Note: the PDK is modified. The flow below ran on ASAP7 with modified .lib files, in which the cells' delays, pin capacitances and power were randomly rescaled. The results are therefore not those of the original ASAP7. The other PDK files (.lef, .gds, wire RC) are unchanged.

[src/rtl/uart_pkg.sv]
// Shared UART definitions: receiver state encoding and default frame geometry.
// Constants only; no logic, no latency, no flow control.
package uart_pkg;

  localparam int UART_OVERSAMPLE = 16;
  localparam int UART_DATA_BITS  = 8;

  typedef enum logic [2:0] {
    RX_IDLE  = 3'd0,
    RX_START = 3'd1,
    RX_DATA  = 3'd2,
    RX_STOP  = 3'd3,
    RX_BREAK = 3'd4
  } rx_state_t;

endpackage

[src/rtl/uart_rx_if.sv]
// Receiver-side bundle: oversample tick and serial line in, byte/strobes/busy out.
// Strobes are fire-and-forget; the consumer (RX FIFO write side) has no backpressure.
interface uart_rx_if
  import uart_pkg::*;
#(
  parameter int DATA_BITS = UART_DATA_BITS
);

  logic                 rx_en;
  logic                 rx_serial_data;
  logic [DATA_BITS-1:0] rx_data_out;
  logic                 rx_data_valid;
  logic                 rx_frame_err;
  logic                 rx_busy;

  modport master (
    output rx_en,
    output rx_serial_data,
    input  rx_data_out,
    input  rx_data_valid,
    input  rx_frame_err,
    input  rx_busy
  );

  modport slave (
    input  rx_en,
    input  rx_serial_data,
    output rx_data_out,
    output rx_data_valid,
    output rx_frame_err,
    output rx_busy
  );

endinterface

[src/rtl/uart_sync.sv]
// Single-bit synchroniser for the asynchronous serial line, presets to idle-high.
// Latency SYNC_STAGES clk_in cycles; no flow control.
module uart_sync #(
  parameter int SYNC_STAGES = 2
) (
  input  logic clk_in,
  input  logic rst,
  input  logic din,
  output logic dout
);

  logic [SYNC_STAGES-1:0] sync_q;

  always_ff @(posedge clk_in or posedge rst) begin
    if (rst) begin
      sync_q <= '1;
    end else begin
      sync_q <= {sync_q[SYNC_STAGES-2:0], din};
    end
  end

  assign dout = sync_q[SYNC_STAGES-1];

endmodule

[src/rtl/uart_rx.sv]
// UART receiver: 16x-oversampled start/data/stop framing, one-cycle valid or framing-error strobe.
// Strobe lands 1 clk_in after the mid-stop-bit rx_en tick; no backpressure, consumer must take it.
module uart_rx
  import uart_pkg::*;
#(
  parameter int DATA_BITS   = UART_DATA_BITS,
  parameter int OVERSAMPLE  = UART_OVERSAMPLE,
  parameter int SYNC_STAGES = 2
) (
  input  logic     clk_in,
  input  logic     rst,
  uart_rx_if.slave rx
);

  localparam int TW = $clog2(OVERSAMPLE);
  localparam int BW = $clog2(DATA_BITS + 1);
  localparam logic [TW-1:0] HALF_LAST = TW'(OVERSAMPLE / 2 - 1);
  localparam logic [TW-1:0] FULL_LAST = TW'(OVERSAMPLE - 1);
  localparam logic [BW-1:0] LAST_BIT  = BW'(DATA_BITS - 1);

  logic                 rxs;
  rx_state_t            state;
  logic [TW-1:0]        tick_cnt;
  logic [BW-1:0]        bit_cnt;
  logic [DATA_BITS-1:0] shift;
  logic [DATA_BITS-1:0] data_q;
  logic                 valid_q;
  logic                 err_q;
  logic                 busy_q;

  uart_sync #(.SYNC_STAGES(SYNC_STAGES)) u_sync (
    .clk_in (clk_in),
    .rst    (rst),
    .din    (rx.rx_serial_data),
    .dout   (rxs)
  );

  always_ff @(posedge clk_in or posedge rst) begin
    if (rst) begin
      state    <= RX_IDLE;
      tick_cnt <= '0;
      bit_cnt  <= '0;
      shift    <= '0;
      data_q   <= '0;
      valid_q  <= 1'b0;
      err_q    <= 1'b0;
      busy_q   <= 1'b0;
    end else begin
      valid_q <= 1'b0;
      err_q   <= 1'b0;
      if (rx.rx_en) begin
        unique case (state)
          RX_IDLE: begin
            if (!rxs) begin
              state    <= RX_START;
              tick_cnt <= '0;
              busy_q   <= 1'b1;
            end
          end
          RX_START: begin
            if (tick_cnt == HALF_LAST) begin
              tick_cnt <= '0;
              // Line back high at mid start bit: treat as a glitch.
              if (!rxs) begin
                state   <= RX_DATA;
                bit_cnt <= '0;
              end else begin
                state  <= RX_IDLE;
                busy_q <= 1'b0;
              end
            end else begin
              tick_cnt <= tick_cnt + TW'(1);
            end
          end
          RX_DATA: begin
            if (tick_cnt == FULL_LAST) begin
              tick_cnt <= '0;
              shift    <= {rxs, shift[DATA_BITS-1:1]};
              bit_cnt  <= bit_cnt + BW'(1);
              if (bit_cnt == LAST_BIT) begin
                state <= RX_STOP;
              end
            end else begin
              tick_cnt <= tick_cnt + TW'(1);
            end
          end
          RX_STOP: begin
            if (tick_cnt == FULL_LAST) begin
              tick_cnt <= '0;
              // Leave at mid stop bit so a back-to-back start edge is not missed.
              if (rxs) begin
                data_q  <= shift;
                valid_q <= 1'b1;
                state   <= RX_IDLE;
                busy_q  <= 1'b0;
              end else begin
                err_q <= 1'b1;
                state <= RX_BREAK;
              end
            end else begin
              tick_cnt <= tick_cnt + TW'(1);
            end
          end
          RX_BREAK: begin
            if (rxs) begin
              state  <= RX_IDLE;
              busy_q <= 1'b0;
            end
          end
          default: begin
            state  <= RX_IDLE;
            busy_q <= 1'b0;
          end
        endcase
      end
    end
  end

  assign rx.rx_data_out   = data_q;
  assign rx.rx_data_valid = valid_q;
  assign rx.rx_frame_err  = err_q;
  assign rx.rx_busy       = busy_q;

endmodule
[src/flat_wrapper.sv]
// flat-port wrapper written by rule: the top's interface ports become plain ports
module uart_rx_flat import uart_pkg::*;
#(
  parameter int DATA_BITS   = UART_DATA_BITS,
  parameter int OVERSAMPLE  = UART_OVERSAMPLE,
  parameter int SYNC_STAGES = 2
)
  (clk_in, rst, rx_rx_en, rx_rx_serial_data, rx_rx_data_out, rx_rx_data_valid, rx_rx_frame_err, rx_rx_busy);
  uart_rx_if #(.DATA_BITS(DATA_BITS)) rx_i ();
  input  logic clk_in;
  input  logic rst;
  input wire logic [$bits(rx_i.rx_en)-1:0] rx_rx_en;
  input wire logic [$bits(rx_i.rx_serial_data)-1:0] rx_rx_serial_data;
  output wire logic [$bits(rx_i.rx_data_out)-1:0] rx_rx_data_out;
  output wire logic [$bits(rx_i.rx_data_valid)-1:0] rx_rx_data_valid;
  output wire logic [$bits(rx_i.rx_frame_err)-1:0] rx_rx_frame_err;
  output wire logic [$bits(rx_i.rx_busy)-1:0] rx_rx_busy;
  assign rx_i.rx_en = rx_rx_en;
  assign rx_i.rx_serial_data = rx_rx_serial_data;
  assign rx_rx_data_out = rx_i.rx_data_out;
  assign rx_rx_data_valid = rx_i.rx_data_valid;
  assign rx_rx_frame_err = rx_i.rx_frame_err;
  assign rx_rx_busy = rx_i.rx_busy;
  uart_rx #(.DATA_BITS(DATA_BITS), .OVERSAMPLE(OVERSAMPLE), .SYNC_STAGES(SYNC_STAGES)) u_core (.clk_in(clk_in), .rst(rst), .rx(rx_i));
endmodule
[config.mk]
export PLATFORM = asap7
export DESIGN_NAME = uart_rx_flat
export DESIGN_NICKNAME = d
export VERILOG_FILES = /design/src/rtl/uart_pkg.sv /design/src/rtl/uart_rx_if.sv /design/src/rtl/uart_sync.sv /design/src/rtl/uart_rx.sv /design/src/flat_wrapper.sv
export SDC_FILE = /design/constraint.sdc
export NUM_CORES = 1
export LEC_CHECK = 0
export BC_NLDM_LIB_FILES = /design/modified/asap7sc7p5t_AO_RVT_FF_nldm_211120.lib /design/modified/asap7sc7p5t_INVBUF_RVT_FF_nldm_220122.lib /design/modified/asap7sc7p5t_OA_RVT_FF_nldm_211120.lib /design/modified/asap7sc7p5t_SIMPLE_RVT_FF_nldm_211120.lib /design/modified/asap7sc7p5t_SEQ_RVT_FF_nldm_220123.lib
export BUFFER_PORTS_ARGS = -buffer_cell BUFx3_ASAP7_75t_R
export CORE_MARGIN = 3
export CORE_UTILIZATION = 50
export CORNER = BC
export DETAILED_ROUTE_END_ITERATION = 12
export HOLD_SLACK_MARGIN = 3.0
export PLACE_DENSITY_LB_ADDON = 0.25
export SETUP_SLACK_MARGIN = 50.0
export SLEW_MARGIN = 40
export SYNTH_ARGS = -nofsm -noshare
export SYNTH_HDL_FRONTEND = slang
export SYNTH_SLANG_ARGS = --single-unit
[constraint.sdc]
# times in ps, capacitances in fF
create_clock -name clk_in -period 350 [get_ports clk_in]
set_input_delay 70 -clock clk_in [delete_from_list [all_inputs] [get_ports clk_in]]
set_output_delay 70 -clock clk_in [all_outputs]
set_load 3 [all_outputs]
[asap7_excerpts/config.mk]
# Excerpt of asap7/config.mk
# The design's config.mk overrides what is set with ?=.
export DONT_USE_CELLS          = *x1p*_ASAP7* *xp*_ASAP7*
export DONT_USE_CELLS          += SDF* ICG*
export IO_PLACER_H             ?= M4
export IO_PLACER_V             ?= M5
export PLACE_DENSITY ?= 0.60
export MIN_ROUTING_LAYER       ?= M2
export MIN_CLK_ROUTING_LAYER   ?= M4
export MAX_ROUTING_LAYER       ?= M7
[asap7_excerpts/tech.lef]
# Excerpt of asap7/lef/asap7_tech_1x_201209.lef
LAYER M1
  TYPE ROUTING ;
  DIRECTION VERTICAL ;
  PITCH 0.036 ;
  WIDTH 0.018 ;
END M1
LAYER M2
  TYPE ROUTING ;
  DIRECTION HORIZONTAL ;
  WIDTH 0.018 ;
  PITCH 0.045 0.036 ;
END M2
LAYER M3
  TYPE ROUTING ;
  DIRECTION VERTICAL ;
  PITCH 0.036 ;
  WIDTH 0.018 ;
END M3
LAYER M4
  TYPE ROUTING ;
  DIRECTION HORIZONTAL ;
  PITCH 0.048 ;
  WIDTH 0.024 ;
END M4
LAYER M5
  TYPE ROUTING ;
  DIRECTION VERTICAL ;
  PITCH 0.048 ;
  WIDTH 0.024 ;
END M5
LAYER M6
  TYPE ROUTING ;
  DIRECTION HORIZONTAL ;
  PITCH 0.064 ;
  WIDTH 0.032 ;
END M6
LAYER M7
  TYPE ROUTING ;
  DIRECTION VERTICAL ;
  PITCH 0.064 ;
  WIDTH 0.032 ;
  TYPE ROUTING ;
  DIRECTION VERTICAL ;
END M7
# Excerpt of asap7/lef/asap7sc7p5t_28_R_1x_220121a.lef
SITE asap7sc7p5t
  CLASS CORE ;
  SIZE 0.054 BY 0.270 ;
END asap7sc7p5t
[asap7_excerpts/setRC.tcl]
# Excerpt of asap7/setRC.tcl
# Resistance in kohm and capacitance in fF, per um of wire. Final timing uses extracted values instead.
set_layer_rc -layer M2 -resistance 4.62311E-02 -capacitance 1.84542E-01
set_layer_rc -layer M3 -resistance 3.63251E-02 -capacitance 1.53955E-01
set_layer_rc -layer M4 -resistance 2.03083E-02 -capacitance 1.89434E-01
set_layer_rc -layer M5 -resistance 1.93005E-02 -capacitance 1.71593E-01
set_layer_rc -layer M6 -resistance 1.18619E-02 -capacitance 1.76146E-01
set_layer_rc -layer M7 -resistance 1.25311E-02 -capacitance 1.47030E-01
set_wire_rc -signal -resistance 3.23151E-02 -capacitance 1.73323E-01
set_wire_rc -clock -resistance 5.13971E-02 -capacitance 1.44549E-01
[asap7_excerpts/modified/cells.lib]
/* Modified .lib (not the original ASAP7 values) */
/* Excerpt of the modified library that the flow read. It holds, for a selection of cell families,
   the type with the most total area after synthesis. Some cells of the worst setup path after
   layout are included. Some of that path's arcs have their delay table, with only the index points
   near the path's slews and loads. Of an arc's conditions, only those that set its delay on the
   path are kept. The other tables are samples, cut to their first index points. Units and nominal
   conditions, the same in each file, are given once. Other cells, attributes and tables are
   omitted. */
/* /design/modified/asap7sc7p5t_AO_RVT_FF_nldm_211120.lib (modified) */
library (asap7sc7p5t_AO_RVT_FF_nldm_211120) {
  delay_model : table_lookup;
  capacitive_load_unit (1,ff);
  leakage_power_unit : "1pW";
  time_unit : "1ps";
  voltage_unit : "1V";
  nom_voltage : 0.77;
  lu_table_template (delay_template_7x7_x1) {
    variable_1 : input_net_transition;
    variable_2 : total_output_net_capacitance;
  }
  power_lut_template (power_template_7x7_x1) {
    variable_1 : input_transition_time;
    variable_2 : total_output_net_capacitance;
  }
  cell (AO221x2_ASAP7_75t_R) {
    area : 0.16038;
    pin (Y) {
      direction : output;
      function : "(A1 * A2) + (B1 * B2) + (C)";
      timing () {
        related_pin : "A2";
        timing_sense : positive_unate;
        timing_type : combinational;
        when : "(A1 * B1 * !B2 * !C)";
        cell_fall (delay_template_7x7_x1) {
          index_1 ("5, 10, 20");
          index_2 ("5.76, 11.52, 23.04");
          values ( \
            "39.3742, 48.7093, 65.4249", \
            "40.6132, 49.9666, 66.6855", \
            "42.8001, 52.1683, 68.8914" \
          );
        }
      }
    }
    pin (A1) {
      direction : input;
      capacitance : 0.508226;
    }
    pin (A2) {
      direction : input;
      capacitance : 0.474746;
    }
    pin (B1) {
      direction : input;
      capacitance : 0.55351;
    }
    pin (B2) {
      direction : input;
      capacitance : 0.521017;
    }
    pin (C) {
      direction : input;
      capacitance : 0.517978;
    }
  }
  cell (AOI21x1_ASAP7_75t_R) {
    area : 0.11664;
    leakage_power () {
      value : 55.7469;
    }
    pin (Y) {
      direction : output;
      function : "(!A1 * !B) + (!A2 * !B)";
      internal_power () {
        related_pin : "B";
        when : "(!A1 * !A2)";
        rise_power (power_template_7x7_x1) {
          index_1 ("5, 10");
          index_2 ("0.36, 0.72");
          values ( \
            "0.539168, 0.547106", \
            "0.530094, 0.534498" \
          );
        }
      }
    }
    pin (A1) {
      direction : input;
      capacitance : 1.2026;
    }
    pin (A2) {
      direction : input;
      capacitance : 1.05708;
    }
    pin (B) {
      direction : input;
      capacitance : 1.20437;
    }
  }
}
/* /design/modified/asap7sc7p5t_INVBUF_RVT_FF_nldm_220122.lib (modified) */
library (asap7sc7p5t_INVBUF_RVT_FF_nldm_211120) {
  lu_table_template (delay_template_7x7_x1) {
    variable_1 : input_net_transition;
    variable_2 : total_output_net_capacitance;
  }
  cell (BUFx6f_ASAP7_75t_R) {
    area : 0.1458;
    leakage_power () {
      value : 232.228;
    }
    pin (Y) {
      direction : output;
      function : "A";
      timing () {
        related_pin : "A";
        timing_sense : positive_unate;
        timing_type : combinational;
        cell_rise (delay_template_7x7_x1) {
          index_1 ("80, 160");
          index_2 ("2.88, 5.76");
          values ( \
            "47.4665, 51.2648", \
            "58.66, 62.8944" \
          );
        }
      }
    }
    pin (A) {
      direction : input;
      capacitance : 1.57313;
    }
  }
  cell (INVx1_ASAP7_75t_R) {
    area : 0.04374;
    leakage_power () {
      value : 23.1575;
    }
    pin (Y) {
      direction : output;
      function : "!A";
    }
    pin (A) {
      direction : input;
      capacitance : 0.779436;
    }
  }
  cell (INVx6_ASAP7_75t_R) {
    area : 0.11664;
    pin (Y) {
      direction : output;
      function : "!A";
      timing () {
        related_pin : "A";
        timing_sense : negative_unate;
        timing_type : combinational;
        cell_fall (delay_template_7x7_x1) {
          index_1 ("20, 40, 80");
          index_2 ("5.76, 11.52, 23.04");
          values ( \
            "14.8668, 20.9181, 30.2958", \
            "18.6616, 26.7641, 39.1197", \
            "23.1982, 33.9928, 50.5883" \
          );
        }
      }
    }
    pin (A) {
      direction : input;
      capacitance : 4.40784;
    }
  }
}
/* /design/modified/asap7sc7p5t_OA_RVT_FF_nldm_211120.lib (modified) */
library (asap7sc7p5t_OA_RVT_FF_nldm_211120) {
  lu_table_template (delay_template_7x7_x1) {
    variable_1 : input_net_transition;
    variable_2 : total_output_net_capacitance;
  }
  cell (OA21x2_ASAP7_75t_R) {
    area : 0.10206;
    leakage_power () {
      value : 76.9554;
    }
    pin (Y) {
      direction : output;
      function : "(A1 * B) + (A2 * B)";
      timing () {
        related_pin : "A1";
        timing_sense : positive_unate;
        timing_type : combinational;
        cell_rise (delay_template_7x7_x1) {
          index_1 ("5, 10, 20");
          index_2 ("1.44, 2.88");
          values ( \
            "17.2003, 19.9833", \
            "18.8075, 21.5912", \
            "21.8889, 24.6439" \
          );
        }
      }
    }
    pin (A1) {
      direction : input;
      capacitance : 0.537971;
    }
    pin (A2) {
      direction : input;
      capacitance : 0.564186;
    }
    pin (B) {
      direction : input;
      capacitance : 0.553599;
    }
  }
}
/* /design/modified/asap7sc7p5t_SIMPLE_RVT_FF_nldm_211120.lib (modified) */
library (asap7sc7p5t_SIMPLE_RVT_FF_nldm_250407) {
  lu_table_template (delay_template_7x7) {
    variable_1 : input_net_transition;
    variable_2 : total_output_net_capacitance;
  }
  power_lut_template (power_template_7x7) {
    variable_1 : input_transition_time;
    variable_2 : total_output_net_capacitance;
  }
  cell (AND2x2_ASAP7_75t_R) {
    area : 0.08748;
    cell_leakage_power : 74.0255;
    leakage_power () {
      value : 74.0255;
    }
    pin (Y) {
      direction : output;
      function : "(A * B)";
    }
    pin (A) {
      direction : input;
      capacitance : 0.582493;
    }
    pin (B) {
      direction : input;
      capacitance : 0.594321;
    }
  }
  cell (AND2x4_ASAP7_75t_R) {
    area : 0.1458;
    pin (Y) {
      direction : output;
      function : "(A * B)";
      timing () {
        related_pin : "A";
        timing_sense : positive_unate;
        timing_type : combinational;
        cell_fall (delay_template_7x7) {
          index_1 ("5, 10, 20");
          index_2 ("2.88, 5.76");
          values ( \
            "18.4108, 21.2889", \
            "20.6018, 23.4806", \
            "24.8631, 27.7395" \
          );
        }
      }
    }
    pin (A) {
      direction : input;
      capacitance : 1.16214;
    }
    pin (B) {
      direction : input;
      capacitance : 1.11992;
    }
  }
  cell (NAND2x1_ASAP7_75t_R) {
    area : 0.08748;
    cell_leakage_power : 83.246;
    leakage_power () {
      value : 83.246;
    }
    pin (Y) {
      direction : output;
      function : "(!A) + (!B)";
      internal_power () {
        related_pin : "B";
        rise_power (power_template_7x7) {
          index_1 ("5, 10");
          index_2 ("0.72, 1.44, 2.88");
          values ( \
            "0.290071, 0.317141, 0.34191", \
            "0.264562, 0.288048, 0.315366" \
          );
        }
      }
    }
    pin (A) {
      direction : input;
      capacitance : 1.30557;
    }
    pin (B) {
      direction : input;
      capacitance : 1.30747;
    }
  }
  cell (NAND3x1_ASAP7_75t_R) {
    area : 0.16038;
    pin (Y) {
      direction : output;
      function : "(!A) + (!B) + (!C)";
      timing () {
        related_pin : "A";
        timing_sense : negative_unate;
        timing_type : combinational;
        cell_rise (delay_template_7x7) {
          index_1 ("10, 20");
          index_2 ("0.72, 1.44");
          values ( \
            "16.9342, 21.0185", \
            "21.7123, 26.9018" \
          );
        }
      }
    }
    pin (A) {
      direction : input;
      capacitance : 1.71902;
    }
    pin (B) {
      direction : input;
      capacitance : 1.67217;
    }
    pin (C) {
      direction : input;
      capacitance : 1.61343;
    }
  }
  cell (NOR2x1_ASAP7_75t_R) {
    area : 0.08748;
    cell_leakage_power : 27.5237;
    leakage_power () {
      value : 27.5237;
    }
    pin (Y) {
      direction : output;
      function : "(!A * !B)";
      timing () {
        related_pin : "A";
        timing_sense : negative_unate;
        timing_type : combinational;
        cell_rise (delay_template_7x7) {
          index_1 ("5, 10, 20");
          index_2 ("0.72, 1.44");
          values ( \
            "8.51189, 10.8817", \
            "10.0408, 12.4863", \
            "12.0106, 14.9263" \
          );
        }
      }
    }
    pin (A) {
      direction : input;
      capacitance : 1.07855;
    }
    pin (B) {
      direction : input;
      capacitance : 1.09315;
    }
  }
  cell (OR3x1_ASAP7_75t_R) {
    area : 0.08748;
    cell_leakage_power : 42.956;
    leakage_power () {
      value : 42.956;
    }
    pin (Y) {
      direction : output;
      function : "(A) + (B) + (C)";
      timing () {
        related_pin : "C";
        timing_sense : positive_unate;
        timing_type : combinational;
        cell_fall (delay_template_7x7) {
          index_1 ("20, 40, 80");
          index_2 ("0.72, 1.44, 2.88");
          values ( \
            "25.9088, 28.8718, 33.8137", \
            "28.8681, 31.9289, 37.0134", \
            "33.4878, 36.6737, 41.908" \
          );
        }
      }
    }
    pin (A) {
      direction : input;
      capacitance : 0.751749;
    }
    pin (B) {
      direction : input;
      capacitance : 0.705165;
    }
    pin (C) {
      direction : input;
      capacitance : 0.743208;
    }
  }
  cell (TIEHIx1_ASAP7_75t_R) {
    area : 0.04374;
    cell_leakage_power : 0.639986;
    leakage_power () {
      value : 0.639986;
    }
    pin (H) {
      direction : output;
      function : "1";
    }
  }
}
/* /design/modified/asap7sc7p5t_SEQ_RVT_FF_nldm_220123.lib (modified) */
library (asap7sc7p5t_SEQ_RVT_FF_nldm_220123) {
  lu_table_template (delay_template_7x7) {
    variable_1 : input_net_transition;
    variable_2 : total_output_net_capacitance;
  }
  power_lut_template (passive_power_template_7x1) {
    variable_1 : input_transition_time;
  }
  cell (DFFASRHQNx1_ASAP7_75t_R) {
    area : 0.37908;
    leakage_power () {
      value : 129.656;
    }
    pin (QN) {
      direction : output;
      function : "IQN";
      timing () {
        related_pin : "CLK";
        timing_sense : non_unate;
        timing_type : rising_edge;
        cell_rise (delay_template_7x7) {
          index_1 ("20, 40, 80");
          index_2 ("5.76, 11.52");
          values ( \
            "96.3522, 122.742", \
            "102.636, 129.016", \
            "110.861, 137.255" \
          );
        }
      }
    }
    pin (CLK) {
      direction : input;
      capacitance : 0.477994;
      internal_power () {
        when : "(!D * !RESETN * !SETN * !QN)";
        rise_power (passive_power_template_7x1) {
          index_1 ("5, 10");
          values ( \
            "0.672345, 0.662617" \
          );
        }
      }
    }
    pin (D) {
      direction : input;
      capacitance : 0.592258;
    }
    pin (RESETN) {
      direction : input;
      capacitance : 0.762764;
    }
    pin (SETN) {
      direction : input;
      capacitance : 1.10624;
    }
    ff (IQN,IQNN) {
      clear : "!SETN";
      clocked_on : "CLK";
      next_state : "!D";
      preset : "!RESETN";
    }
  }
}
# results with the modified .lib
# Use of the excerpt's cells after synthesis
synth_cells_by_type:
  columns: ["cell_type", "n", "total_area_um2"]
  rows:
  - ["DFFASRHQNx1", 32, 12.131]
  - ["AOI21x1", 11, 1.283]
  - ["NAND2x1", 13, 1.137]
  - ["INVx1", 25, 1.094]
  - ["AND2x2", 12, 1.050]
  - ["OA21x2", 10, 1.021]
  - ["BUFx6f", 5, 0.729]
  - ["NOR2x1", 6, 0.525]
  - ["OR3x1", 5, 0.437]
  - ["AO221x2", 1, 0.160]
  - ["NAND3x1", 1, 0.160]
  - ["AND2x4", 1, 0.146]
  - ["TIEHIx1", 1, 0.044]
  - ["other types (21)", 45, 5.190]
  - ["total", 168, 25.107]

# Cell delays on the worst setup path of the routed design
# Extracted parasitics: loads include the wires, and delays are computed at the effective capacitance, not at the whole load.
layout_path_start:
  path_type: "reg-to-reg"
  launch_clock_arrival_ps: 83.2
layout_path_arcs:
  columns: ["cell_type", "pins", "edges", "input_wire_delay_ps", "input_transition_ps", "load_fF", "cell_delay_ps"]
  rows:
  - ["DFFASRHQNx1", "CLK -> QN", "rise -> rise", 0.0, 44.5, 6.90, 108.5]
  - ["BUFx6f", "A -> Y", "rise -> rise", 0.4, 82.4, 4.49, 49.8]
  - ["INVx6", "A -> Y", "rise -> fall", 0.4, 20.6, 6.00, 14.9]
  - ["AND2x4", "A -> Y", "fall -> fall", 1.0, 19.0, 4.63, 26.1]
  - ["AO221x2", "A2 -> Y", "fall -> fall", 0.2, 12.8, 6.30, 41.8]
  - ["OR3x1", "C -> Y", "fall -> fall", 0.9, 27.9, 1.87, 31.5]
  - ["NAND3x1", "A -> Y", "fall -> rise", 0.2, 17.3, 0.89, 21.5]
layout_path_end:
  t_arrival_ps: 380.6
  required_time_ps: 417.8
  slack_ps: 37.3

# results with the modified .lib
==> run summary <==
Final #Nets = 238
Net switching power of the design = 0.000259 W
Critical path launch point type = register
Max_cap viols = 0
Origin of the critical flop-to-flop path = u_core.state[0]$_DFFE_PP0P_
Number of I/O port buffers = 14
Clock tree sinks = 32
Final-report setup violation count = 0
M3 layer wire length in the routed design = 239 microns
Aggregate routed wire length = 477 microns
Path category of the worst min-delay check = in2async
Clock share of power = 0.123
M2 Routed Length = 174 microns
Final ANT Viol Nets = 0
Reg-to-Reg End = u_core.state[1]$_DFFE_PP0P_
Number of buffers created by CTS = 5
Portion of the post-synthesis area used by sequential elements = 0.483
Effective utilization at floorplan = 0.530
Clk pin slew, worst setup/hold paths = 44 ps
Clock tree root driver cell = BUFx2
Total inserted antenna cells = 0
Clock tree from TritonCTS = built
Post-Syn Area = 25.1 sq um
Max transition margin = 0.561
Relative contribution of combinational cells to total power = 0.472
Number of endpoints with negative hold slack in the final report = 0
Wire length of the first global-routing pass = 768 microns
Critical Path Sink Type = register
Sum of negative setup slack = 0 ps
Gate count of the mapped netlist = 168
Weighted congestion reported at the end of routability-driven placement = 0.525
Peak supply drop = 4720 uV
Placeable core region = 47.4 sq um
Minimum period implied by the final worst setup slack = 313 ps
Maximum buffer depth of the clock tree = 2
Maximum net fanout on the critical path = 7
Layout cell share with drive strength beyond 1 = 0.379
Site Rows = 25
Number of slew-limit violations in the final report = 0
Upper clock frequency limit = 3200 MHz
Post-route total power = 0.00100 W
Vias = 1750
Max H-tree Level = 2
Count of boundary I/O pins = 15
Total Die Area = 171 sq um
First drt pass iteration count = 4
R2R cell count = 6
Util after Layout = 0.665
Largest delay contributor family on the critical path = flip-flops
Gr usage total = 0.0353
Biggest cell delay along the critical path = 109 ps
Outcome = finished clean
Flip-flop cell with the highest count after synthesis = DFFASRHQNx1
Number of library cell types mapped by synthesis = 34
Post-synthesis area per instance = 0.149 sq um
Violation count after the first detailed-route iteration = 24
Data arrival time of the critical path = 381 ps
Final HPWL from detailed placement = 340 microns
Final Skew = 6.63 ps
Net switching fraction of the power = 0.259
RSZ-0062 raised after global routing = true
Number of buffers and inverters on the critical path = 2
Crit path max-delay cell type = DFFASRHQNx1
Setup slack of the most critical reg-to-reg path = 37 ps
Highest routing layer actually used = M5
Maximum number of pins on one net before global-route repair = 22
Average routed wire per standard cell = 1.67 microns
Seq cells post-synth = 32
Per-cell via count in the routed design = 6.14
P_int = 0.000742 W
Ratio of final minimum period to clock period = 0.894
Final-layout fill cell count = 239
Transition time of the tightest slew-check pin = 140 ps
Final instance area = 31.5 sq um
Source-to-sink clock delay at the later pin of the worst-skew pair = 84 ps
Die Height = 13.1 microns
Vias in the first global route = 1614
Area added between synthesis and finish = 25.6%
M4 wirelength from detailed routing = 52 microns
Critical Setup Path Class = reg2reg
Overflow after GRT = 0
Chip width = 13.1 microns
Remaining routing DRC violations = 0
Total placed instance area = 28.6 sq um
P_leak = 12.9 nW
Min Hold Slack = 6.00 ps
Synthesis warning total = 1
Pwr per Cell Area = 31700 mW/mm^2
Async SR Flop Fraction = 1.00
Sequential group share of total power = 0.405
CP Cell Sequence = BUFx6f -> INVx6 -> AND2x4 -> AO221x2 -> OR3x1 -> NAND3x1
Crit path required time = 418 ps
-- stage by stage --
stage | setup WS [ps] | instances
6_report | 37.3 | 285
3_3_place_gp | 35.2 | 260
3_5_place_dp | 31.2 | 260
2_1_floorplan | 45.1 | 199
4_1_cts | 40.0 | 281
5_1_grt | 30.1 | 285
-- what timing repair did --
action                                 CTS  global route
setup buffers                           10             3
gates cloned                             1             1
endpoints found under the hold margin    1             0
setup endpoints to repair               27            31
resized for setup                        5            12
hold buffers                             2             0
pin swaps                                8             2
-- placed cells by master, fill, tap and decap left out, types with 3 or more instances in the layout --
master,instances
OAI21x1,5
BUFx6f,7
OA21x2,10
NAND2x1,13
OR3x1,4
INVx1,17
AO21x1,7
DFFASRHQNx1,32
INVx2,8
BUFx2,8
AND3x1,6
AND2x2,11
AOI21x1,11
TIEHIx1,32
BUFx3,24
NOR2x1,6
AND4x2,3
-- synth_stat cells, types with 2 or more instances --
library cell,number,share of area
DFFASRHQNx1,32,0.48
INVx1,25,0.044
NAND2x1,13,0.045
AND2x2,12,0.042
AOI21x1,11,0.051
OA21x2,10,0.041
AND3x1,7,0.024
AO21x1,7,0.024
NOR2x1,6,0.021
BUFx6f,5,0.029
OAI21x1,5,0.023
OR3x1,5,0.017
AND4x2,3,0.014
AND4x1,2,0.0081
AND5x1,2,0.0093
AO221x1,2,0.012
BUFx3,2,0.0070
OA211x2,2,0.0093
OAI22x1,2,0.012
-- kinds of logic after synthesis --
family / count (synthesis) / synth area share
flip-flops: 32 / 0.483
other: 1 / 0.00174
buffers and inverters: 35 / 0.0918
AO/OA/AOI/OAI: 42 / 0.194
AND/OR/NAND/NOR: 58 / 0.229
-- metal layers --
layer | vias to the layer above | track usage
M6 | 0 | 0
M7 | - | 0
M3 | 114 | 0.0729
M1 | 665 | -
M5 | 0 | 0.00791
M4 | 18 | 0.0151
M2 | 953 | 0.0744
-- worst max-delay path by stage --
stage / from / end / cells past startpoint
final: u_core.state[0]$_DFFE_PP0P_ / u_core.state[1]$_DFFE_PP0P_ / 6
after global routing: u_core.state[0]$_DFFE_PP0P_ / u_core.rx.rx_data_out[5]$_DFFE_PP0P_ / 6
after CTS: u_core.state[0]$_DFFE_PP0P_ / u_core.rx.rx_data_out[7]$_DFFE_PP0P_ / 6
after detailed placement: u_core.state[0]$_DFFE_PP0P_ / u_core.shift[7]$_DFFE_PP0P_ / 5
after global placement: u_core.state[0]$_DFFE_PP0P_ / u_core.shift[7]$_DFFE_PP0P_ / 5
after floorplan: u_core.tick_cnt[1]$_DFFE_PP0P_ / u_core.rx.rx_data_out[7]$_DFFE_PP0P_ / 6
-- state kept, by name (all words and copies together), names as in the netlist --
name                     flops
u_core.rx.rx_data_out        8
u_core.bit_cnt               4
u_core.rx.rx_frame_err       1
u_core.rx.rx_busy            1
u_core.state                 3
u_core.u_sync.sync_q         2
u_core.shift                 8
u_core.rx.rx_data_valid      1
u_core.tick_cnt              4
-- layout make-up --
type / count / area, sq um / area share
Tie cell: 32 / 1.40 / 0.0444
Multi-Input combinational cell: 102 / 11.1 / 0.352
Inverter: 27 / 1.41 / 0.0449
Clock inverter: 1 / 0.0729 / 0.00231
Timing Repair Buffer: 34 / 3.34 / 0.106
Clock buffer: 7 / 0.598 / 0.0190
Sequential cell: 32 / 12.1 / 0.385
Tap cell: 50 / 1.46 / 0.0463
-- power groups by stage --
stage	registers [W]	logic, W	clock network (W)
finish	0.000405	0.000472	0.000124
global route	0.000408	0.000487	0.000131
CTS	0.000404	0.000427	0.000126
detailed placement	0.000421	0.000353	0
global placement	0.000420	0.000349	0
floorplan	0.000405	0.000316	0
(Power assumes the default switching activity.)
